--- config.mk ---
export PLATFORM = asap7
export DESIGN_NAME = mem_access_ctrl
export DESIGN_NICKNAME = d
export VERILOG_FILES = /design/src/rtl/cpu_types_pkg.sv /design/src/rtl/diaosi_types_pkg.sv /design/src/rtl/mem_timeout_cnt.sv /design/src/rtl/mem_access_ctrl.sv
export SDC_FILE = /design/constraint.sdc
export NUM_CORES = 1
export LEC_CHECK = 0
export ABC_AREA = 1
export BUFFER_PORTS_ARGS = -buffer_cell BUFx2_ASAP7_75t_R
export CAP_MARGIN = 0
export CORE_MARGIN = 1
export CORE_UTILIZATION = 50
export CORNER = TC
export CTS_BUF_LIST = BUFx16f_ASAP7_75t_R
export CTS_CLUSTER_DIAMETER = 20
export CTS_CLUSTER_SIZE = 40
export DETAILED_ROUTE_END_ITERATION = 10
export GPL_TIMING_DRIVEN = 0
export PLACE_DENSITY_LB_ADDON = 0.25
export SYNTH_ARGS = -nofsm -noshare
export SYNTH_HDL_FRONTEND = slang
export SYNTH_HIERARCHICAL = 1
export SYNTH_MINIMUM_KEEP_SIZE = 0
export SYNTH_SLANG_ARGS = --single-unit
--- constraint.sdc ---
# times in ps, capacitances in fF
create_clock -name CLK -period 370 [get_ports CLK]
set_input_delay 37 -clock CLK [delete_from_list [all_inputs] [get_ports CLK]]
set_output_delay 37 -clock CLK [all_outputs]
set_load 1 [all_outputs]
--- src/rtl/cpu_types_pkg.sv ---
// cpu_types_pkg: CPU-wide basic types shared across pipeline stages.
package cpu_types_pkg;
  typedef logic [31:0] word_t;
endpackage

--- src/rtl/diaosi_types_pkg.sv ---
// diaosi_types_pkg: MEM-stage controller state, request record and defaults.
package diaosi_types_pkg;
  import cpu_types_pkg::*;
  localparam int unsigned MEMCTL_TIMEOUT_DEFAULT = 255;
  typedef enum logic [1:0] {IDLE = 2'd0, REQ = 2'd1, DONE = 2'd2} memctl_state_t;
  typedef struct packed {
    logic  ren;
    logic  wen;
    word_t addr;
    word_t store;
  } mem_req_t;
endpackage

--- src/rtl/mem_timeout_cnt.sv ---
// mem_timeout_cnt: REQ-cycle counter; tc fires in the LIMIT-th counted cycle.
module mem_timeout_cnt #(
  parameter int unsigned LIMIT = 255
) (
  input  logic CLK,
  input  logic RST,
  input  logic clr,
  input  logic en,
  output logic tc
);
  localparam int unsigned W = $clog2(LIMIT + 1);
  logic [W-1:0] cnt;
  always_ff @(posedge CLK) begin
    if (RST || clr) cnt <= '0;
    else if (en) cnt <= cnt + 1'b1;
  end
  assign tc = en && (cnt == W'(LIMIT - 1));
endmodule

--- src/rtl/mem_access_ctrl.sv ---
// mem_access_ctrl: MEM-stage data cache request controller with stall, halt and conflict tracking.
// Define MEM_ACCESS_TIMEOUT_EN to abort requests stuck in REQ for TIMEOUT_CYCLES cycles.
module mem_access_ctrl
  import cpu_types_pkg::*;
  import diaosi_types_pkg::*;
#(
  parameter int unsigned ADDR_W         = 32,
  parameter int unsigned DATA_W         = 32,
  parameter int unsigned TIMEOUT_CYCLES = MEMCTL_TIMEOUT_DEFAULT
) (
  input  logic              CLK,
  input  logic              RST,
  input  logic              d_ren_i,
  input  logic              d_wen_i,
  input  logic [ADDR_W-1:0] dmemaddr_i,
  input  logic [DATA_W-1:0] dmemstore_i,
  input  logic              halt_i,
  input  logic              pipe_adv_i,
  input  logic              dhit_i,
  input  logic [DATA_W-1:0] dmemload_i,
  output logic              dmemREN_o,
  output logic              dmemWEN_o,
  output logic [ADDR_W-1:0] dmemaddr_o,
  output logic [DATA_W-1:0] dmemstore_o,
  output logic [DATA_W-1:0] load_data_o,
  output logic              mem_stall_o,
  output logic              halted_o,
  output logic              conflict_o,
  output logic              timeout_o
);
  memctl_state_t state_q, state_d;
  mem_req_t      req_q;
  logic          pending, tc;
  assign pending     = (d_ren_i | d_wen_i) & ~halted_o;
  assign dmemREN_o   = req_q.ren;
  assign dmemWEN_o   = req_q.wen;
  assign dmemaddr_o  = ADDR_W'(req_q.addr);
  assign dmemstore_o = DATA_W'(req_q.store);
`ifdef MEM_ACCESS_TIMEOUT_EN
  mem_timeout_cnt #(.LIMIT(TIMEOUT_CYCLES)) u_timeout (
    .CLK (CLK),
    .RST (RST),
    .clr (state_q != REQ),
    .en  (state_q == REQ && !dhit_i),
    .tc  (tc)
  );
`else
  assign tc = 1'b0;
  if (TIMEOUT_CYCLES == 0) begin : g_no_timeout
  end
`endif
  always_comb begin
    state_d     = state_q;
    mem_stall_o = 1'b0;
    case (state_q)
      IDLE: begin
        mem_stall_o = pending;
        state_d     = pending ? REQ : IDLE;
      end
      REQ: begin
        mem_stall_o = 1'b1;
        state_d     = (dhit_i | tc) ? DONE : REQ;
      end
      DONE:    state_d = pipe_adv_i ? IDLE : DONE;
      default: state_d = IDLE;
    endcase
  end
  always_ff @(posedge CLK) begin
    if (RST) begin
      state_q     <= IDLE;
      req_q       <= '0;
      load_data_o <= '0;
      halted_o    <= 1'b0;
      conflict_o  <= 1'b0;
      timeout_o   <= 1'b0;
    end else begin
      state_q <= state_d;
      if (state_q == IDLE && pending) begin
        req_q      <= '{ren: ~d_wen_i, wen: d_wen_i, addr: word_t'(dmemaddr_i), store: word_t'(dmemstore_i)};
        conflict_o <= conflict_o | (d_ren_i & d_wen_i);
      end
      if (state_q == IDLE && !pending && halt_i) halted_o <= 1'b1;
      // dhit has priority over a same-cycle timeout, so the read still lands
      if (state_q == REQ && (dhit_i || tc)) begin
        req_q.ren <= 1'b0;
        req_q.wen <= 1'b0;
      end
      if (state_q == REQ && dhit_i && req_q.ren) load_data_o <= dmemload_i;
      if (tc) timeout_o <= 1'b1;
    end
  end
endmodule

Yosys cells after proc, flatten, opt, wreduce, memory -nomap -nowiden. Index checks and enable logic that the tools add are counted.

$add $sub $neg: 0. $mul: 0. Divide/modulo/power cells: 0. $lt $le $gt $ge: 0. Equal/unequal tests: 2. Shifts and indexed selects: 0. Muxes and demuxes: 5. Bitwise gates (word level): 6. Reductions and logical operators: 8.

Operator list (count): 2-bit one-hot mux with 3 select lines (1); 1-bit logical AND (5); 2-bit two-way mux (2); 1-bit bitwise AND (2); 2-bit by 1-bit == test with 1-bit output, second input constant (1); 2-bit == test, second input constant (1); 2-bit logical NOT (1); 1-bit NOT (2); 1-bit bitwise OR (2); 1-bit one-hot mux with 2 select lines (1); 2-bit OR reduction (1); 1-bit logical NOT (1); 1-bit two-way mux (1).

Register bits: 102. Latch bits: 0. Memory bits (writable): 0. ROM bits: 0. Input port bits: 103. Logic and storage cells: 29. Memories: 0.

Logic depth before layout (Yosys ltp). Gate-level depths: netlist (run 1).

Depth after elaboration: 5. Depth in mapped cells: 7. Depth with buffers taken out: 4.

Worst setup path after synthesis (run 1). OpenSTA, ideal clock, no wires.

Path type: flip-flop to flip-flop. Start point: register state_q[0]. End point: register load_data_o[13]. Setup time: 21.5 ps. Arrival time: 212.9 ps. Required time: 348.5 ps. Slack: 135.6 ps. Stages on the path, launching flop included: 6. Path buffers: 1. Period minus slack after synthesis: 234.4 ps. Cells stage by stage: DFFHQNx1 -> INVx1 -> NAND3x1 -> BUFx2 -> OAI21x1 -> AOI21x1.

Longest elaborated chain between the ends: 3.

Ends and longest elaborated chain: from (decl) (line mem_access_ctrl.sv:31) `memctl_state_t state_q, state_d;`; from (signal assigned) (line mem_access_ctrl.sv:77) `state_q <= state_d;`; 2-bit by 1-bit == test with 1-bit output (line mem_access_ctrl.sv:88) `if (state_q == REQ && dhit_i && req_q.ren) load_data_o <= dmemload_i;`; 1-bit logical AND (2 in a row) (line mem_access_ctrl.sv:88); to (signal assigned) (line mem_access_ctrl.sv:88); to (decl) (line mem_access_ctrl.sv:25) `output logic [DATA_W-1:0] load_data_o,`.

No other way between the ends. A chain may end at the register's enable or synchronous reset.

Worst setup path in the final report (run 1).
Start point: register state_q[0]. End point: output mem_stall_o.

Longest elaborated chain between the ends: 2.

Ends and longest elaborated chain: 2-bit by 1-bit == test with 1-bit output / 2-bit logical NOT (equally long branches) (line mem_access_ctrl.sv:55) `case (state_q)`; 1-bit one-hot mux with 2 select lines (*) (line mem_access_ctrl.sv:55); to (decl) (line mem_access_ctrl.sv:26) `output logic mem_stall_o,`.

Mark *: on every way between the ends. The rest lies on a longest branch, timed or not.

==> results of run 1 <==
[kinds of logic (layout without fill, tap and decap cells)]
kind of cell	count (synthesis)	in the layout	share of synthesized area
compound gates	201	201	0.316
buf+inv	154	370	0.113
simple gates	109	109	0.167
flops	102	102	0.403
other cells	1	1	0.000592
[layout make-up]
type	instances	share of cell area
flip-flops and latches	102	0.314
repair buffers	202	0.155
multi-input cells	310	0.377
clock inverters	3	0.00184
plain buffers	47	0.0389
tie cells	1	0.000461
inverters	107	0.0493
clock buffers	11	0.0372
well taps	88	0.0270
[metal layers]
metal | vias up | track usage
M1 | 2212 | -
M2 | 2810 | 0.209
M3 | 324 | 0.181
M4 | 122 | 0.0445
M5 | 0 | 0.0483
M6 | 0 | 0
M7 | - | 0
[metrics by stage]
stage	hold WS [ps]	util	cells	instance area, um^2
2_1_floorplan	46.3	-	567	73.9
3_3_place_gp	53.6	0.634	857	91.2
3_5_place_dp	54.2	0.634	857	91.2
4_1_cts	10.8	0.660	871	94.9
5_1_grt	11.8	0.660	871	94.9
6_report	12.4	0.660	871	94.9
[final timing paths]
path | endpoint | slack (ps) | depth (start not counted)
max | mem_stall_o | 57 | 5
max reg2reg | load_data_o[28] | 116 | 5
min | dmemstore_o[6] | 12 | 3
min reg2reg | conflict_o | 55 | 1
[where the power goes]
group          total [mW]  internal [mW]  switching (mW)
clock               0.330          0.206           0.124
sequential          0.371          0.364         0.00740
combinational       0.218         0.0771           0.141
total               0.919          0.646           0.272
[critical path: stages, from the launching register on]
cell and delay [ps]:
DFFHQNx1 79, NAND2x2 33, NOR2x2 23, BUFx2 41, AO21x1 30, BUFx2 20
[Yosys cell counts (3+ instances only)]
cell	count	area, um^2
BUFx3	9	0.787
AOI21x1	98	11.4
OAI21x1	99	11.5
BUFx4f	3	0.350
NAND2x1	66	5.77
BUFx2	35	2.55
INVx1	107	4.68
AND3x1	3	0.262
OA21x2	3	0.306
DFFHQNx1	102	29.7
NAND3x1	33	5.29
[flip-flops by register name, summed over array words and instances, names as in the netlist]
signal and flops:
conflict_o 1, dmemREN_o 1, dmemWEN_o 1, dmemaddr_o 32, dmemstore_o 32, halted_o 1
load_data_o 32, state_q 2
==> impl_metrics.toml, run 1 <==
[outcome]
outcome = "completed"

[setup_path]
crit_fanout = 10
worstSetupStartpoint = "state_q[0]"
critPathArrivalTime_ps = 276
rr_startpoint = "state_q[0]"
cp.required_ps = 333
critical_path_class = "flip-flop to primary output"
cp-end-kind = "primary output"
startpoint_type = "flip-flop"

[clock_tree]
tritoncts = "built"
cts_root_buffer = "BUFx16f"
numClockSinks = 102
worst_setup_hold_path_clk_slew_ps = 13
tritoncts.num_buffers = 9
clock_tree.buffer_depth = 2
post_cts_hold_buffer_count = 0
clock_latency_of_the_later_clocked_register_in_the_worst_skew_pair_ps = 47
cts.repair_timing.setup_buffer_count = 0
cts-resized-gates = 0
h-tree-depth = 3

[synth]
async_reset_ff_frac = 0
postSynthAreaPerCell_um2 = 0.130
synthFlopType = "DFFHQNx1"
cell_variety_after_synth = 20
synthCells = 567
flops_latches_synth = 102
syn-num-nets = 670
synthesis.area_um2 = 73.9
yosys_synthesis_warning_count = 32
seq_area_frac_synth = 0.403

[sta]
postLayoutSetupSlackWorst_ps = 57.1
fin_setup_tns_ps = 0
post-route-period-util = 0.846
grt_setup_unrepaired = "false"
maximum_achievable_frequency_mhz = 3200
finalHoldViolCount = 0
timing.max_slew.rel_slack = 0.766
finalMaxSlewViolations = 0
setup-violations-final = 0
max_slew.worst_pin.slew_ps = 74.9
period_minus_slack_ps = 313
finalClockSkew_ps = 2.99

[route]
detailroute.wirelength.m3_um = 698
drt_first_pass_iters = 3
detail_route.wirelength_mm = 1.57
dr_wl_m4_um = 184
drt-vias-per-instance = 6.28
top_layer = "M5"
initialDrtViolationCount = 72
drt-wirelength-per-cell_um = 1.80
antenna_left = 0
post-route-drc-count = 0
wirelength_m2_um = 575
via_count = 5468

[final_layout]
layout.nets = 883
final_cell_mix = "BUFx2 (237), INVx1 (108), DFFHQNx1 (102)"
drive_gt1_frac = 0.344
multi_input_comb_area_um2 = 35.7
layout-area-overhead-vs-synth_pct = 28.4
num-fill-cells = 788
antenna-diode-count = 0
final-seq-area_um2 = 29.7
final_common_cell = "BUFx2"

[placement]
post-dp-hpwl_mm = 1.26
gp_routability_congestion = 0.564
port_buffers = 202
pre_cts_ws_ps = 109

[grt]
grt_overflow = 0
wire_length_of_the_first_global_routing_pass_mm = 2.50
grt_start_max_net_pins = 16
vias_in_the_first_global_route = 5441
total_global_route_track_usage = 0.0979

[floorplan]
core-area_um2 = 144
starting_density_of_the_core = 0.514
floorplan.die.width_um = 14.2
placement_rows = 44
dieHeight_um = 14.2
floorplan.die_area_um2 = 200
io_pins = 205

[worst_hold_path]
holdCritPathClass = "input pin to flip-flop"
holdCritStartpoint = "dmemstore_i[6]"

[job]
count_of_max_cap_constraint_violations = 0

[power_and_ir_drop]
peakVddDrop_uv = 4250
static-leakage-power_nw = 81.8
cellPowerDensity_nw_per_um2 = 9690
total_power_uw = 919
Power figures use the tool's default switching activity.
==> run 2, diff against run 1 <==
clock period = 300 ps   (was 370 ps; I/O delays follow)
==> run 2 against run 1 <==
  * Global-route usage hardly changed
  * Clock-buffer cell count stayed put
  * Die area stayed put
  * Combinational power is 24% higher
  * Final cell count stayed put
  * Sequential cell count stayed put
  * Non-clock buffer count stayed put
  * Worst hold slack worse by 7.0 ps
  * Sequential power is 23% higher
  * Critical path type unchanged
==> impl_metrics.toml, run 2 (synthesis results as in run 1) <==
[floorplan]
floorplan.die_area_um2 = 200
dieHeight_um = 14.2
floorplan.die.width_um = 14.2
starting_density_of_the_core = 0.514
core-area_um2 = 144
placement_rows = 44
io_pins = 205

[final_layout]
antenna-diode-count = 0
final-seq-area_um2 = 29.8
num-fill-cells = 787
final_cell_mix = "BUFx2 (236), INVx1 (108), DFFHQNx1 (101)"
layout-area-overhead-vs-synth_pct = 28.5
postLayoutCoreUtil = 0.660
drive_gt1_frac = 0.345
multi_input_comb_area_um2 = 35.7
final_common_cell = "BUFx2"
final_cell_area_um2 = 94.9
post_layout_nonfiller_instances = 871
layout.nets = 883

[setup_path]
worst_r2r_path_depth = 6
crit_fanout = 10
critPathArrivalTime_ps = 246
regToRegSetupSlack_ps = 27
startpoint_type = "flip-flop"
critical_path.cell_chain = "BUFx2, INVx1, BUFx3, BUFx2"
cp-end-kind = "primary output"
critical_path_class = "flip-flop to primary output"
critical-path-slowest-cell = "DFFHQNx1"
critical_path.reg2reg.endpoint = "dmemaddr_o[10]"
cpMostUsedCell = "BUFx2"
rr_startpoint = "halted_o"
path_delay_family = "buffers and inverters"
critPathBufInv = 4
worst_path_largest_cell_delay_ps = 47
cp.required_ps = 270

[route]
drt-wirelength-per-cell_um = 1.80
via_count = 5490
drt_first_pass_iters = 3
wirelength_m2_um = 577
detailroute.wirelength.m3_um = 697
initialDrtViolationCount = 61
post-route-drc-count = 0
drt-vias-per-instance = 6.30
detail_route.wirelength_mm = 1.57
antenna_left = 0
dr_wl_m4_um = 184

[sta]
max_slew.worst_pin.slew_ps = 76.9
grt_setup_unrepaired = "false"
period_minus_slack_ps = 276
timing.max_slew.rel_slack = 0.760
fin_setup_tns_ps = 0
finalMaxSlewViolations = 0
post-route-period-util = 0.920
hold-worst-slack_ps = 5.40
setup-violations-final = 0
finalClockSkew_ps = 3.06
finalHoldViolCount = 0
postLayoutSetupSlackWorst_ps = 24.0
maximum_achievable_frequency_mhz = 3620

[power_and_ir_drop]
peakVddDrop_uv = 5250
total_power_mw = 1.13
internal_power_uw = 798
switching_power_uw = 336
cellPowerDensity_nw_per_um2 = 11900
sw_frac_of_total = 0.297
seq_power_share = 0.403
pwr-share-comb = 0.238
static-leakage-power_nw = 81.9
p_clk_frac = 0.359

[grt]
grt_overflow = 0
grt_start_max_net_pins = 16
total_global_route_track_usage = 0.0980
vias_in_the_first_global_route = 5445
wire_length_of_the_first_global_routing_pass_mm = 2.50

[placement]
pre_cts_ws_ps = 45.4
numPlacedInstances = 857
post-dp-hpwl_mm = 1.26
port_buffers = 202
postPlaceCellArea_um2 = 91.2
gp_routability_congestion = 0.564

[job]
count_of_max_cap_constraint_violations = 0

[worst_hold_path]
whs_endpoint = "dmemstore_o[6]"
holdPathStages = 3
holdCritPathClass = "input pin to flip-flop"
holdCritStartpoint = "dmemstore_i[6]"

[clock_tree]
numClockSinks = 102
h-tree-depth = 3
tritoncts = "built"
clock_latency_of_the_later_clocked_register_in_the_worst_skew_pair_ps = 48
cts_root_buffer = "BUFx16f"
worst_setup_hold_path_clk_slew_ps = 13
clock_tree.buffer_depth = 2
tritoncts.num_buffers = 9

[outcome]
outcome = "completed"
==> run 2: worst register-to-register path, delay by kind of cell (launching register included) <==
family / cells / stage delay [ps]
AO/OA/AOI/OAI: 2 / 44
buffers and inverters: 2 / 85
flip-flops: 1 / 67
AND/OR/NAND/NOR: 2 / 61
==> run 2: how the worst max path moves through the flow <==
stage                     startpoint              end  slack (ps)  depth (start not counted)
after detailed placement  state_q[0]  load_data_o[22]          45                          5
after global placement    state_q[0]      mem_stall_o          47                          5
after floorplan           state_q[0]  load_data_o[13]          66                          5
final                      dmemREN_o        dmemREN_o          24                          4
after global routing       dmemREN_o        dmemREN_o          14                          4
after CTS                 state_q[1]      mem_stall_o           6                          6
==> run 2: power groups by stage <==
stage               sequential, mW  clock (mW)  combinational [mW]
floorplan                    0.467           0               0.191
global placement             0.468           0               0.268
detailed placement           0.468           0               0.271
CTS                          0.457       0.412               0.273
global route                 0.458       0.423               0.285
finish                       0.457       0.407               0.270
==> run 2: what timing repair did <==
| action | CTS | global route |
|---|---|---|
| resized for setup | 1 | 0 |
| setup endpoints to repair | 1 | 1 |
| pin swaps | 0 | 0 |
| hold buffers | 0 | 0 |
| setup buffers | 1 | 0 |
==> run 2: final cells by class <==
| class | count | area share |
|---|---|---|
| tie cells | 1 | 0.000461 |
| clock buffers | 11 | 0.0372 |
| multi-input cells | 310 | 0.376 |
| inverters | 107 | 0.0493 |
| plain buffers | 46 | 0.0381 |
| flip-flops and latches | 102 | 0.314 |
| well taps | 88 | 0.0270 |
| clock inverters | 3 | 0.00184 |
| repair buffers | 203 | 0.156 |
==> run 2: metal layers <==
metal | GRT usage | vias to the layer above | part of all wire
M7 | 0 | - | 0
M6 | 0 | 0 | 0
M5 | 0.0483 | 0 | 0.072
M4 | 0.0445 | 122 | 0.12
M3 | 0.182 | 322 | 0.44
M2 | 0.209 | 2834 | 0.37
M1 | - | 2212 | -
==> run 3, diff against run 2 <==
REMOVE_ABC_BUFFERS = 1   (was unset)
==> run 3 against run 2 <==
  * Setup slack worse by 21 ps
  * First-iteration DRC count is 120% higher
  * Largest cell class unchanged
  * Clock power is 12% lower
  * Highest routed layer unchanged
  * Critical path type unchanged
  * Clock skew is 1.2 ps higher
  * Global-route usage is 0.30 points higher
  * Final cell count is 1.7% lower
  * Sequential share of layout area is 0.53 points lower
  * Register-to-register slack worse by 23 ps
  * Non-clock buffer count is 17 lower
==> impl_metrics.toml, run 3 (synthesis results as in run 1) <==
[setup_path]
critPathArrivalTime_ps = 267
worst_r2r_path_depth = 5
regToRegSetupSlack_ps = 4
critical_path_class = "flip-flop to primary output"
crit_fanout = 21
rr_startpoint = "state_q[1]"
cp.required_ps = 270
critical_path.reg2reg.endpoint = "load_data_o[23]"
cp-end-kind = "primary output"
startpoint_type = "flip-flop"

[clock_tree]
clock_tree.buffer_depth = 2
clock_latency_of_the_later_clocked_register_in_the_worst_skew_pair_ps = 49
numClockSinks = 102
h-tree-depth = 3
post_cts_hold_buffer_count = 0
worst_setup_hold_path_clk_slew_ps = 13
tritoncts.num_buffers = 9
cts_root_buffer = "BUFx16f"
tritoncts = "built"

[final_layout]
final-seq-area_um2 = 29.8
num-fill-cells = 745
layout.nets = 867
antenna-diode-count = 0
drive_gt1_frac = 0.331
post_layout_nonfiller_instances = 856
layout-area-overhead-vs-synth_pct = 30.8
multi_input_comb_area_um2 = 35.8
final_cell_mix = "BUFx2 (201), INVx1 (110), OAI21x1 (99), DFFHQNx1 (99), AOI21x1 (98)"
final_common_cell = "BUFx2"

[sta]
maximum_achievable_frequency_mhz = 3370
period_minus_slack_ps = 297
finalClockSkew_ps = 4.27
timing.max_slew.rel_slack = 0.260
post-route-period-util = 0.990
fin_setup_tns_ps = 0
finalMaxSlewViolations = 0
setup-violations-final = 0
grt_setup_unrepaired = "true"
max_slew.worst_pin.slew_ps = 237
finalHoldViolCount = 0

[worst_hold_path]
holdCritPathClass = "input pin to flip-flop"
holdCritStartpoint = "dmemaddr_i[28]"
whs_endpoint = "dmemaddr_o[28]"
holdPathStages = 3

[floorplan]
core-area_um2 = 144
placement_rows = 44
dieHeight_um = 14.2
io_pins = 205
floorplan.die.width_um = 14.2
floorplan.die_area_um2 = 200
starting_density_of_the_core = 0.514

[outcome]
outcome = "completed"

[route]
wirelength_m2_um = 570
detail_route.wirelength_mm = 1.65
drt-vias-per-instance = 6.45
dr_wl_m4_um = 244
detailroute.wirelength.m3_um = 734
antenna_left = 0
post-route-drc-count = 0
drt_first_pass_iters = 4
drt-wirelength-per-cell_um = 1.92
initialDrtViolationCount = 133
via_count = 5520

[grt]
grt_start_max_net_pins = 42
wire_length_of_the_first_global_routing_pass_mm = 2.57
grtUsagem3 = 0.188
grt_overflow = 0
grt_most_used_layer = "M2"
grt.m2_usage = 0.209
vias_in_the_first_global_route = 5428
global_route.usage.m4 = 0.0598
total_global_route_track_usage = 0.101

[placement]
gp_routability_congestion = 0.565
post-dp-hpwl_mm = 1.25
numPlacedInstances = 828
port_buffers = 203

[power_and_ir_drop]
static-leakage-power_nw = 86.8
cellPowerDensity_nw_per_um2 = 11600
peakVddDrop_uv = 3910
total_power_mw = 1.12

[job]
count_of_max_cap_constraint_violations = 0
==> run 3: area by class of cell <==
cell class | count | area share
Inverter | 107 | 0.0490
Clock inverter | 6 | 0.00302
Clock buffer | 9 | 0.0299
Timing Repair Buffer | 232 | 0.212
Multi-Input combinational cell | 311 | 0.371
Tie cell | 1 | 0.000453
Tap cell | 88 | 0.0266
Sequential cell | 102 | 0.308
==> run 3: worst max path at each step <==
stage               startpoint              end  slack [ps]  depth (start not counted)
finish              state_q[1]      mem_stall_o           3                          6
floorplan              d_ren_i      mem_stall_o        -374                          3
detailed placement  state_q[0]  dmemstore_o[14]         -63                          7
CTS                 state_q[0]      mem_stall_o         0.2                          6
global route        state_q[1]      mem_stall_o          -4                          6
global placement       d_wen_i      mem_stall_o        -546                          5
==> run 3: power breakdown <==
group | switching, mW | internal [mW] | total (mW)
Sequential | 0.00871 | 0.449 | 0.458
Clock | 0.151 | 0.210 | 0.360
Combinational | 0.179 | 0.120 | 0.299
Total | 0.338 | 0.779 | 1.12
==> run 3: per-stage QoR <==
stage                     hold WS (ps)   util  setup slack [ps]  cell area (um^2)
final                             5.40  0.672              2.94              96.6
after global routing              4.60  0.672             -3.69              96.6
after CTS                         4.11  0.666             0.177              95.8
after detailed placement          55.4  0.641             -63.2              92.1
after global placement            53.6  0.609              -546              87.6
after floorplan                   24.7      -              -374              70.2
==> run 3: per-layer routing <==
layer	up-vias	part of all wire
M1	2182	-
M2	2871	0.35
M3	367	0.45
M4	100	0.15
M5	0	0.058
M6	0	0
M7	-	0
==> run 3: what timing repair did <==
| item | CTS | global route |
|---|---|---|
| gates cloned | 1 | 1 |
| resized for setup | 5 | 1 |
| setup buffers | 4 | 7 |
| endpoints found under the setup margin | 50 | 8 |
| pin swaps | 1 | 1 |
==> run 3: worst max-delay path, stage by stage, from the launching register on <==
cell and delay (ps):
DFFHQNx2 66, NAND2x2 23, BUFx16f 28, NOR2x2 21
BUFx16f 31, AO21x1 24, BUFx3 18
